**src/rtl/seg_scan_pkg.sv**
```systemverilog
// seg_scan_pkg: shared widths and the hex-to-segment table for the scan controller.
// Segment bits are {g,f,e,d,c,b,a}, active-high.
package seg_scan_pkg;
    localparam int NIBBLE_W = 4;
    localparam int SEG_W    = 7;

    localparam logic [SEG_W-1:0] SEG_BLANK = 7'h00;
    localparam logic [SEG_W-1:0] SEG_0 = 7'h3F;
    localparam logic [SEG_W-1:0] SEG_1 = 7'h06;
    localparam logic [SEG_W-1:0] SEG_2 = 7'h5B;
    localparam logic [SEG_W-1:0] SEG_3 = 7'h4F;
    localparam logic [SEG_W-1:0] SEG_4 = 7'h66;
    localparam logic [SEG_W-1:0] SEG_5 = 7'h6D;
    localparam logic [SEG_W-1:0] SEG_6 = 7'h7D;
    localparam logic [SEG_W-1:0] SEG_7 = 7'h07;
    localparam logic [SEG_W-1:0] SEG_8 = 7'h7F;
    localparam logic [SEG_W-1:0] SEG_9 = 7'h6F;
    localparam logic [SEG_W-1:0] SEG_A = 7'h77;
    localparam logic [SEG_W-1:0] SEG_B = 7'h7C;
    localparam logic [SEG_W-1:0] SEG_C = 7'h39;
    localparam logic [SEG_W-1:0] SEG_D = 7'h5E;
    localparam logic [SEG_W-1:0] SEG_E = 7'h79;
    localparam logic [SEG_W-1:0] SEG_F = 7'h71;

    localparam logic [SEG_W-1:0] SEG_TABLE [16] = '{
        SEG_0, SEG_1, SEG_2, SEG_3, SEG_4, SEG_5, SEG_6, SEG_7,
        SEG_8, SEG_9, SEG_A, SEG_B, SEG_C, SEG_D, SEG_E, SEG_F
    };
endpackage

```
**src/rtl/seg7_hex_dec.sv**
```systemverilog
// seg7_hex_dec: combinational nibble to 7-segment pattern (0-9, A-F).
module seg7_hex_dec
    import seg_scan_pkg::*;
(
    input  logic [NIBBLE_W-1:0] nib_i,
    output logic [SEG_W-1:0]    seg_o
);
    assign seg_o = SEG_TABLE[nib_i];
endmodule

```
**src/rtl/seg_scan_mux.sv**
```systemverilog
// seg_scan_mux: time-multiplexed N-digit 7-segment scanner with double-buffered input,
// leading-zero blanking, per-digit blink, brightness PWM and anti-ghost dead time.
module seg_scan_mux
    import seg_scan_pkg::*;
#(
    parameter int NUM_DIGITS = 8,
    parameter int DIV_W      = 18,
    parameter int BLANK_CYC  = 64,
    parameter int BLINK_W    = 24
) (
    input  logic                           clk,
    input  logic                           rst_n,
    input  logic [NIBBLE_W*NUM_DIGITS-1:0] din,
    input  logic                           din_valid,
    output logic                           din_ready,
    input  logic [NUM_DIGITS-1:0]          dp_in,
    input  logic [NUM_DIGITS-1:0]          blink_en,
    input  logic                           lz_blank_en,
    input  logic [3:0]                     bright,
    output logic [NUM_DIGITS-1:0]          an,
    output logic [SEG_W-1:0]               seg,
    output logic                           dp,
    output logic                           frame_start
);
    localparam int SEL_W = $clog2(NUM_DIGITS);
    localparam int BUF_W = NIBBLE_W * NUM_DIGITS;

    logic [DIV_W-1:0]      div_q, div_d;
    logic [SEL_W-1:0]      idx_q, idx_d;
    logic [BLINK_W-1:0]    blink_q, blink_d;
    logic [BUF_W-1:0]      act_din_q, act_din_d, sh_din_q, sh_din_d;
    logic [NUM_DIGITS-1:0] act_dp_q, act_dp_d, sh_dp_q, sh_dp_d;
    logic                  pend_q, pend_d;
    logic [NUM_DIGITS-1:0] an_q, an_d;
    logic [SEG_W-1:0]      seg_q, seg_d;
    logic                  dp_q, dp_d, fs_q, fs_d;

    logic                  tick, wrap, accept, blank;
    logic [NIBBLE_W-1:0]   nib;
    logic [SEG_W-1:0]      dec_seg;
    logic [NUM_DIGITS-1:0] lz_top;

    seg7_hex_dec u_dec (
        .nib_i (nib),
        .seg_o (dec_seg)
    );

    always_comb begin
        tick      = &div_q;
        wrap      = tick && (idx_q == SEL_W'(NUM_DIGITS - 1));
        accept    = din_valid && !pend_q;
        div_d     = div_q + 1'b1;
        blink_d   = blink_q + 1'b1;
        idx_d     = wrap ? '0 : (tick ? idx_q + 1'b1 : idx_q);
        sh_din_d  = accept ? din : sh_din_q;
        sh_dp_d   = accept ? dp_in : sh_dp_q;
        pend_d    = accept ? 1'b1 : (wrap ? 1'b0 : pend_q);
        // shadow moves to active only on the frame wrap, so a frame never mixes two words
        act_din_d = (wrap && pend_q) ? sh_din_q : act_din_q;
        act_dp_d  = (wrap && pend_q) ? sh_dp_q : act_dp_q;
    end

    always_comb begin
        nib = act_din_q[NIBBLE_W*idx_q +: NIBBLE_W];
        for (int i = 0; i < NUM_DIGITS; i++)
            lz_top[i] = (act_din_q >> (NIBBLE_W * i)) == '0;
        blank = (div_q < DIV_W'(BLANK_CYC))
             || (div_q[DIV_W-1 -: 4] > bright)
             || (blink_en[idx_q] && blink_q[BLINK_W-1])
             || (lz_blank_en && idx_q != '0 && lz_top[idx_q]);
        an_d  = blank ? '0 : NUM_DIGITS'(1) << idx_q;
        seg_d = blank ? SEG_BLANK : dec_seg;
        dp_d  = !blank && act_dp_q[idx_q];
        fs_d  = wrap;
    end

    always_ff @(posedge clk or negedge rst_n) begin
        if (!rst_n) begin
            div_q     <= '0;
            idx_q     <= '0;
            blink_q   <= '0;
            act_din_q <= '0;
            act_dp_q  <= '0;
            sh_din_q  <= '0;
            sh_dp_q   <= '0;
            pend_q    <= 1'b0;
            an_q      <= '0;
            seg_q     <= SEG_BLANK;
            dp_q      <= 1'b0;
            fs_q      <= 1'b0;
        end else begin
            div_q     <= div_d;
            idx_q     <= idx_d;
            blink_q   <= blink_d;
            act_din_q <= act_din_d;
            act_dp_q  <= act_dp_d;
            sh_din_q  <= sh_din_d;
            sh_dp_q   <= sh_dp_d;
            pend_q    <= pend_d;
            an_q      <= an_d;
            seg_q     <= seg_d;
            dp_q      <= dp_d;
            fs_q      <= fs_d;
        end
    end

    assign din_ready   = !pend_q;
    assign an          = an_q;
    assign seg         = seg_q;
    assign dp          = dp_q;
    assign frame_start = fs_q;
endmodule

```
**config.mk**
```make
export PLATFORM = ihp-sg13g2
export DESIGN_NAME = seg_scan_mux
export DESIGN_NICKNAME = d
export VERILOG_FILES = /design/src/rtl/seg_scan_pkg.sv /design/src/rtl/seg7_hex_dec.sv /design/src/rtl/seg_scan_mux.sv
export SDC_FILE = /design/constraint.sdc
export NUM_CORES = 1
export LEC_CHECK = 0
export ABC_AREA = 1
export BUFFER_PORTS_ARGS = -buffer_cell sg13g2_buf_2
export CAP_MARGIN = 20
export CORE_ASPECT_RATIO = 1.75
export CORE_MARGIN = 22
export CORE_UTILIZATION = 50
export DETAILED_ROUTE_END_ITERATION = 8
export PLACE_DENSITY = 0.72
export SLEW_MARGIN = 20
export SYNTH_ARGS = -nofsm -noshare
export SYNTH_HDL_FRONTEND = slang
export SYNTH_HIERARCHICAL = 1
export SYNTH_SLANG_ARGS = --single-unit
```
**constraint.sdc**
```tcl
create_clock -name clk -period 2.13 [get_ports clk]
set_clock_uncertainty 0.05 [all_clocks]
set_input_delay 0.1065 -clock clk [delete_from_list [all_inputs] [get_ports clk]]
set_output_delay 0.1065 -clock clk [all_outputs]
set_load 0.005 [all_outputs]
```
Word level (Yosys, flattened, before mapping)

Memory sizes are Yosys's and may differ from the RTL's.
Cells that the tools add are included.

Input bits: 56
Word-level logic and storage cells: 62
Memories kept: 1
Register bits after elaboration: 143
Bits in read-only memories: 112

Memories:

| name            | depth | width | read ports | clocked after memory_dff | write ports | line              | RTL |
|---|---|---|---|---|---|---|---|
| (no name shown) | 16    | 7     | 1          | 0                        | 0           | seg7_hex_dec.sv:8 | `assign seg_o = SEG_TABLE[nib_i];` |

Add/subtract/negate cells: 3
Reduce and logical (&&, ||, !) cells: 24
$lt $le $gt $ge: 4
Bitwise operators: 1
Equal/unequal tests: 1
Shift-type cells: 2
Muxes and demuxes: 14

Operators with widths:

| kind                                                                          | count |
|---|---|
| 32-bit zero test                                                              | 8 |
| 32-bit by 6-bit variable part select with 4-bit output                        | 1 |
| 24-bit by 1-bit adder with 24-bit output, second input constant               | 1 |
| 7-bit two-way mux                                                             | 3 |
| 18-bit by 1-bit adder with 18-bit output, second input constant               | 1 |
| 18-bit by 7-bit less-than comparator with 1-bit output, second input constant | 1 |
| 18-bit AND reduction                                                          | 1 |
| 1-bit binary-select mux with 3-bit select                                     | 3 |
| 8-bit two-way mux                                                             | 1 |
| 1-bit by 3-bit << shifter with 8-bit output, first input constant             | 1 |
| 1-bit logical AND                                                             | 7 |
| 3-bit two-way mux                                                             | 2 |
| 5-bit >= comparator, second input constant                                    | 1 |
| 1-bit two-way mux                                                             | 5 |
| 4-bit NOT with 5-bit output                                                   | 1 |
| 4-bit greater-than comparator                                                 | 1 |
| 3-bit by 4-bit less-than comparator with 1-bit output, second input constant  | 1 |
| 2-bit nonzero test                                                            | 2 |
| 3-bit by 1-bit adder with 3-bit output, second input constant                 | 1 |
| 3-bit == test, second input constant                                          | 1 |
| 1-bit logical OR                                                              | 3 |
| 3-bit nonzero test                                                            | 1 |
| 1-bit zero test                                                               | 2 |

Logic depth before layout (Yosys ltp)

Gate-level depths: netlist (run 1).

Word-level depth: 7
Gate-level depth with buffers: 14

Cells and area by module

The synthesis (run 1) kept the hierarchy.

By module, submodules not included:

| module       | cells each | sequential area each (um^2) | times used | area each (um^2) |
|---|---|---|---|---|
| seg_scan_mux | 544        | 7,005.4                     | 1          | 11,210.7 |
| seg7_hex_dec | 35         | 0.0                         | 1          | 303.0 |

Worst setup path after synthesis (run 1)

No wires, ideal clock.

Kind: register -> register
Start: register div_q[0]
End: register act_din_q[4]
Data arrival time: 1,804 ps
Cell stages (with the launch flop): 14
Setup time: 119 ps
Required time: 1,961 ps
Buffers on the path: 2
Slack: 157 ps
Path through: dfrbpq_1 > nand2_2 > nor3_2 > nand4_1 > nor3_2 > nand4_1 > nor3_2 > nand3_1 > nor3_2 > nand3_1 > buf_4 > buf_8 > nand2_1 > nand2_1

Word-level cells in the longest chain between the ends: 3

RTL lines:

| item                   | line               | RTL |
|---|---|---|
| from (decl)            | seg_scan_mux.sv:28 | `logic [DIV_W-1:0] div_q, div_d;` |
| from (signal assigned) | seg_scan_mux.sv:92 | `div_q <= div_d;` |
| 18-bit AND reduction   | seg_scan_mux.sv:49 | `tick = &div_q;` |
| 1-bit logical AND      | seg_scan_mux.sv:50 | `wrap = tick && (idx_q == SEL_W'(NUM_DIGITS - 1));` |
| 1-bit logical AND      | seg_scan_mux.sv:59 | `act_din_d = (wrap && pend_q) ? sh_din_q : act_din_q;` |
| to (signal assigned)   | seg_scan_mux.sv:95 | `act_din_q <= act_din_d;` |
| to (decl)              | seg_scan_mux.sv:31 | `logic [BUF_W-1:0] act_din_q, act_din_d, sh_din_q, sh_din_d;` |

Every way passes these cells.
A chain may end at the register's enable or synchronous reset.

Final worst setup path (run 1)

Start: register div_q[0]
End: register act_din_q[28]

Same word-level chain as after synthesis.

==> qor.yml, run 1 <==
outcome: "finished, violations left"
violations: "max-fanout violations"
tap_cells: 0
io_buffers: 73
clk_path_buf_depth: 3
post-place-ws_ps: 68.1
initial_core_util_pct: 51.3
worst_slew_pin_slew_ps: 328
core_sq_mm: 0.0225
groute.usage.overall_pct: 7.57
arrival_ps: 2230
hold_path_class: "input port to flop"
diodes: 0
min_period_over_period_pct: 95.7
hold_depth: 3
yosys.area.top_type_share_pct: 60.8
p_clk_share_pct: 46.1
rsz0062_at_grt: "yes"
route.detailed.drc: 0
ant_nets: 0
clk_latency_ps: 370
drt_iter0_drc: 264
vias_per_cell: 6.10
row_count: 52
dpl.cell_count: 699
swShare_pct: 14.5
hold_end: "sh_din_q[5]"
power_frac_seq_pct: 52.1
ys_ff_latch: 143
worstHoldStart: "din_valid"
synth_fp_nets: 635
setup_viol: 0
htreeDepth: 5
synth_warnings: 4
yosysUniqueCellTypes: 28
syn-cell-area_sq_mm: 0.0115
pin_count: 74
regArea_sq_mm: 0.00701
drive_gt1_share_pct: 18.7
cp_max_fo: 8
clock.fmax_mhz: 490
grt_pass1_wl_um: 33500
slew_headroom_pct: 86.9
r2r_end: "act_din_q[28]"
cts_tree: "built"
grt_overflow: 0
fillerInstances: 1021
netlist_instances: 579
first_pass_iters: 5
dpl_cell_area_sq_mm: 0.0124
routed_wirelength_um: 21300
dieWidth_um: 159
finalInstanceArea_sq_mm: 0.0148
syn_area_per_cell_sq_um: 19.9
place_congestion: 0.551
hpwl_um: 15800
grt_pass1_vias: 5030
fanout_violations: 1
rr_startpoint: "div_q[0]"
worstSetupPathType: "flop to flop"
finalHoldViolCount: 0
startpoint_type: "flop"
switchingPower_mw: 1.00
p_comb_share_pct: 1.8
r2r_slack_ps: 90
drv_slew: 0
maxCapViolations: 0
nets: 857
crit_path_end_kind: "flop"
synth_top_flop_cell: "dfrbpq_1"
layout_commonest_cell: "dfrbpq_1"
synth.area.top_cells: "dfrbpq_1, nand2_1, mux2_1, nand4_1, xnor2_1"
syn_to_final_growth_pct: 28.2
cts_sinks: 143
yosys.area.top_type: "dfrbpq_1"
cts_buffers: 49
wl_per_cell_um: 26.1
internal-power_mw: 5.94
reg2reg_depth: 14
ir_worst_vdd_mv: 8.03
final_cells: 814
grt_max_degree: 17
clkTransAtPathRegs_ps: 30
num_vias: 4964
fin_tns_setup_ps: 0
fin_util_pct: 65.7
setup_ws_ps: 91.0
grt_antenna_before_repair: 0
die_h_um: 245
die_area_sq_mm: 0.0388
layout_min_cycle_time_ps: 2040
ys_seq_area_share_pct: 60.8
multi_input_area_sq_mm: 0.00395
mostFrequentLayoutCells: "dfrbpq_1, nand2_1, buf_2"
power.density_mw_per_mm2: 470
cts_root_buffer: "buf_8"
critical_path_required_ps: 2330
leakage_nw: 604
## cell type report
| type | instances | share of cell area, % |
|---|---|---|
| sequential | 143 | 47.4 |
| multi-input combinational | 373 | 26.8 |
| timing repair buffer | 203 | 13.9 |
| clock inverter | 15 | 0.553 |
| inverter | 31 | 1.16 |
| clock buffer | 49 | 10.2 |
## through the flow
stage,total power [mW],hold slack [ps]
finish,6.94,122
global placement,3.73,212
floorplan,3.65,154
detailed placement,3.73,216
CTS,6.97,111
global route,7.11,122
## kinds of logic after synthesis
group	Yosys count	synth area share, %
AOI/OAI and AO/OA	54	5.07
xor gates and xnor gates	32	4.03
buffers and inverters	63	4.98
DFF	143	60.8
muxes	40	6.30
and+or+nand+nor	247	18.8
## power groups by stage
| stage | Combinational, mW | Clock (mW) | Sequential [mW] |
|---|---|---|---|
| 2_1_floorplan | 0.00321 | 0 | 3.65 |
| 5_1_grt | 0.135 | 3.36 | 3.62 |
| 3_3_place_gp | 0.0776 | 0 | 3.65 |
| 4_1_cts | 0.126 | 3.23 | 3.62 |
| 6_report | 0.126 | 3.20 | 3.62 |
| 3_5_place_dp | 0.0807 | 0 | 3.65 |
## worst max-delay path: stages (launching register included)
cell	delay [ps]
dfrbpq_1	210
nand2_2	80
nor3_2	90
nand4_1	150
nor3_2	120
nand4_1	180
nor3_2	110
nand3_1	130
nor3_2	170
buf_1	110
nand3_1	140
buf_4	150
buf_2	120
nand2_1	40
nand2_1	50
## flip-flops by register name, indices dropped and copies added, names as in the netlist, 7 cells and up
register and count:
seg 7, an 8, blink_q 24, div_q 18, sh_dp_q 8, act_din_q 32
act_dp_q 8, sh_din_q 32
## layer usage
metal,wire [um],GRT usage [%],part of all wire (%),vias up
Metal5,6,0,0.028,-
Metal4,1130,0.372,5.3,2
Metal1,-,-,-,2580
Metal2,12100,21.5,57,2240
Metal3,8060,10.1,38,142
## synth_stat cells (all sizes together), types with 8 or more instances
library cell and count:
nor2 23, nor4 8, a21oi 15, o21ai 12, nor2b 30, nand2 110, xor2 11, mux2 40
inv 31, nand4 45, buf 32, a22oi 13, xnor2 21, dfrbpq 143, a221oi 11, nand3 20
## worst max path at each step
| stage | cells past startpoint | startpoint | endpoint |
|---|---|---|---|
| 2_1_floorplan | 13 | div_q[0] | act_din_q[4] |
| 3_3_place_gp | 14 | blink_q[0] | blink_q[22] |
| 3_5_place_dp | 13 | div_q[0] | act_din_q[19] |
| 4_1_cts | 13 | div_q[0] | act_din_q[21] |
| 5_1_grt | 14 | div_q[0] | act_din_q[28] |
| 6_report | 14 | div_q[0] | act_din_q[28] |
## timing repair
| action | CTS | global route |
|---|---|---|
| endpoints found under the hold margin | 41 | 0 |
| setup buffers | 0 | 10 |
| endpoints found under the setup margin | 0 | 34 |
| resized for setup | 0 | 10 |
| hold buffers | 41 | 0 |
Power figures use the tool's default switching activity.
==> inputs of run 2 (changes only) <==
--- a/config.mk
+++ b/config.mk
@@ -5,7 +5,7 @@
 export SDC_FILE = /design/constraint.sdc
 export NUM_CORES = 1
 export LEC_CHECK = 0
-export ABC_AREA = 1
+export ABC_AREA = 0
 export BUFFER_PORTS_ARGS = -buffer_cell sg13g2_buf_2
 export CAP_MARGIN = 20
 export CORE_ASPECT_RATIO = 1.75
==> run 2 against run 1 <==
The flow still finishes with violations (max-fanout violations). Final cell count shrank 15%. Setup slack gained 230 ps. Clock power is essentially flat. Sequential power grew 4%. Synthesized cell count shrank 16%. Routed wire length shrank 9.6%. Critical path depth shrank 7. Synthesized area is the same. Sequential share of layout area grew 0.78 points. Core utilization shrank 1.1 points. Non-clock buffer count shrank 36. Critical endpoint is now act_din_q[22]. Largest cell class unchanged. Highest routed layer is now Metal4.
==> qor.yml, run 2 <==
cpMaxStageDelayCell: "dfrbpq_1"
die_area_sq_mm: 0.0388  # unchanged
num_vias: 4234  # -15%
htreeDepth: 5  # unchanged
highest_layer: "Metal4"
crit_start: "idx_q[1]"
rr_startpoint: "idx_q[1]"
io_buffers: 73  # unchanged
reg_top3: "act_din_q x32, sh_din_q x32, blink_q x24"
final_cells: 692  # -15%
worstHoldStart: "bright[3]"
grt_pass1_vias: 4535  # -9.8%
ir_worst_vdd_mv: 5.76  # -28%
synth_warnings: 4  # unchanged
clock.fmax_mhz: 553  # +13%
synth.area.top_cells: "dfrbpq_1, mux2_1, xnor2_1, mux4_1, nand2_1"
critPathBufInv: 2  # -1
wl_metal2_um: 10500  # -13%
cts_setup_buffers: 0  # unchanged
dr_wl_metal3_um: 7900  # -2.0%
cp_max_fo: 8  # unchanged
post-synth-top-count-cell: "dfrbpq_1"
initial_core_util_pct: 51.3  # unchanged
cts_buffers: 49  # unchanged
fin_tns_setup_ps: 0  # unchanged
layout_min_cycle_time_ps: 1810  # -230 ps
switchingPower_mw: 1.03  # +3.0%
path_cells: "nand2_1, nor4_1, and3_2, nand2_2, buf_1, buf_1, mux2_1"
core_sq_mm: 0.0225  # unchanged
fanout_violations: 1  # unchanged
ys_seq_area_share_pct: 60.8  # about the same
layout_commonest_cell: "dfrbpq_1"
power_frac_seq_pct: 52.7  # +0.6 points
drv_slew: 0  # unchanged
route.detailed.drc: 0  # unchanged
vias_per_cell: 6.12  # +0.33%
clk_latency_ps: 360  # about the same
pin_count: 74  # unchanged
min_period_over_period_pct: 84.9  # -11 points
grt_antenna_before_repair: 0  # unchanged
yosysUniqueCellTypes: 33  # +18%
setup_viol: 0  # unchanged
hold_path_class: "input port to flop"
clkTransAtPathRegs_ps: 20  # about the same
worstSetupPathType: "flop to flop"
yosys-top-cells-count: "dfrbpq_1, mux2_1, xnor2_1"
drt_iter0_drc: 175  # -34%
ys_ff_latch: 143  # unchanged
swShare_pct: 14.6  # +0.080 points
yosys.area.top_type_share_pct: 60.8  # about the same
cpPeakStageDelay_ps: 350  # +140 ps
hold_buffers: 42  # +2.4%
dieWidth_um: 159  # unchanged
yosys.area.top_type: "dfrbpq_1"
ant_nets: 0  # unchanged
critical_path_required_ps: 2320  # about the same
outcome: "finished, violations left"
diodes: 0  # unchanged
ctsResizeCount: 0  # unchanged
internal-power_mw: 6.07  # +2.3%
cts_root_buffer: "buf_8"
row_count: 52  # unchanged
arrival_ps: 2000  # -230 ps
tap_cells: 0  # unchanged
syn-cell-area_sq_mm: 0.0115  # unchanged
groute.usage.overall_pct: 7.06  # -0.51 points
cts_tree: "built"
synth_top_flop_cell: "dfrbpq_1"
mostFrequentLayoutCells: "dfrbpq_1, mux2_1, buf_2"
drive_gt1_share_pct: 18.5  # -0.18 points
dpl.cell_count: 586  # -16%
leakage_nw: 622  # +3.0%
p_clk_share_pct: 44.8  # -1.3 points
crit_path_end_kind: "flop"
wl_per_cell_um: 27.8  # +6.4%
wl_metal4_um: 886  # -21%
cp_common_cell: "buf_1"
slew_headroom_pct: 87.0  # about the same
fin_util_pct: 64.7  # -1.1 points
crit_family: "simple AND/OR/NAND/NOR gates"
place_congestion: 0.542  # -1.6%
maxCapViolations: 0  # unchanged
grt_max_degree: 17  # unchanged
startpoint_type: "flop"
first_pass_iters: 4  # -1
rsz0062_at_grt: "no"
syn_to_final_growth_pct: 26.1
violations: "max-fanout violations"
fillerInstances: 995  # -2.5%
clk_path_buf_depth: 3  # unchanged
synth_fp_nets: 544  # -14%
cts_sinks: 143  # unchanged
routed_wirelength_um: 19200  # -9.6%
worst_slew_pin_slew_ps: 326  # -1.53 ps
finalHoldViolCount: 0  # unchanged
hpwl_um: 14300  # -9.7%
grt_overflow: 0  # unchanged
power.density_mw_per_mm2: 489  # +4.1%
syn_area_per_cell_sq_um: 23.6  # +19%
netlist_instances: 488  # -16%
p_comb_share_pct: 2.4  # +0.6 points
grt_pass1_wl_um: 31000  # -7.5%
nets: 735  # -14%
die_h_um: 245  # unchanged
-- run 2: cell count changes in the layout (fill, tap and decap cells not counted), moves of 8 or more --
| cell | delta |
|---|---|
| xnor2_1 | +11 |
| a22oi_1 | -10 |
| nor2b_1 | -22 |
| mux4_1 | +11 |
| nand2_1 | -80 |
| nor3_1 | +17 |
| buf_1 | -25 |
| a21oi_1 | -10 |
| mux2_1 | +44 |
| nor4_1 | +8 |
| nand4_1 | -35 |
-- run 2: power by group through the flow --
stage / Combinational, mW / Sequential [mW] / Clock, mW
detailed placement: 0.126 / 3.78 / 0
global route: 0.189 / 3.75 / 3.34
global placement: 0.122 / 3.78 / 0
floorplan: 0.0461 / 3.76 / 0
CTS: 0.173 / 3.75 / 3.21
finish: 0.174 / 3.75 / 3.19
-- run 2: stage by stage --
step                hold WS (ps)  area [sq um]  total power, mW  setup WS (ps)
floorplan                    154         11500             3.81            375
global placement             218         12300             3.90            397
detailed placement           221         12300             3.90            320
CTS                         72.8         14500             7.13            294
global route                91.7         14500             7.29            166
finish                      83.0         14500             7.11            321
-- run 2: cell type report --
cell class / count / area (sq um) / share of cell area, %
Timing Repair Buffer: 167 / 1730 / 11.9
Clock inverter: 15 / 81.6 / 0.562
Multi-Input combinational cell: 294 / 4070 / 28.0
Inverter: 24 / 131 / 0.899
Sequential cell: 143 / 7010 / 48.2
Clock buffer: 49 / 1500 / 10.4
-- run 2: logic make-up after synthesis --
logic type | Yosys count | share of synthesized area [%]
AND/OR/NAND/NOR | 132 | 10.7
buffers and inverters | 51 | 3.78
multiplexers | 95 | 16.9
XOR/XNOR | 44 | 5.55
flip-flops | 143 | 60.8
AO/OA/AOI/OAI | 23 | 2.28
-- run 2: worst paths after layout --
path,cells after the start,slack [ps],endpoint
setup / recovery,7,320,act_din_q[22]
setup reg to reg,7,320,act_din_q[22]
max in group asynchronous,5,1020,act_din_q[15]
hold reg to reg,1,230,blink_q[19]
min in group asynchronous,2,300,sh_din_q[22]
hold / removal,6,80,an[6]
-- run 2: worst register-to-register path, delay by kind of cell, from the launching register on --
family | cells | stage delay (ps)
and+or+nand+nor | 4 | 770
muxes | 1 | 180
buffers and inverters | 2 | 350
DFF | 1 | 350
-- run 2: per-layer routing --
metal	track usage, %	vias up
Metal1	-	2252
Metal2	19.3	1869
Metal3	10.1	113
Metal4	0.0959	0
Metal5	0	-
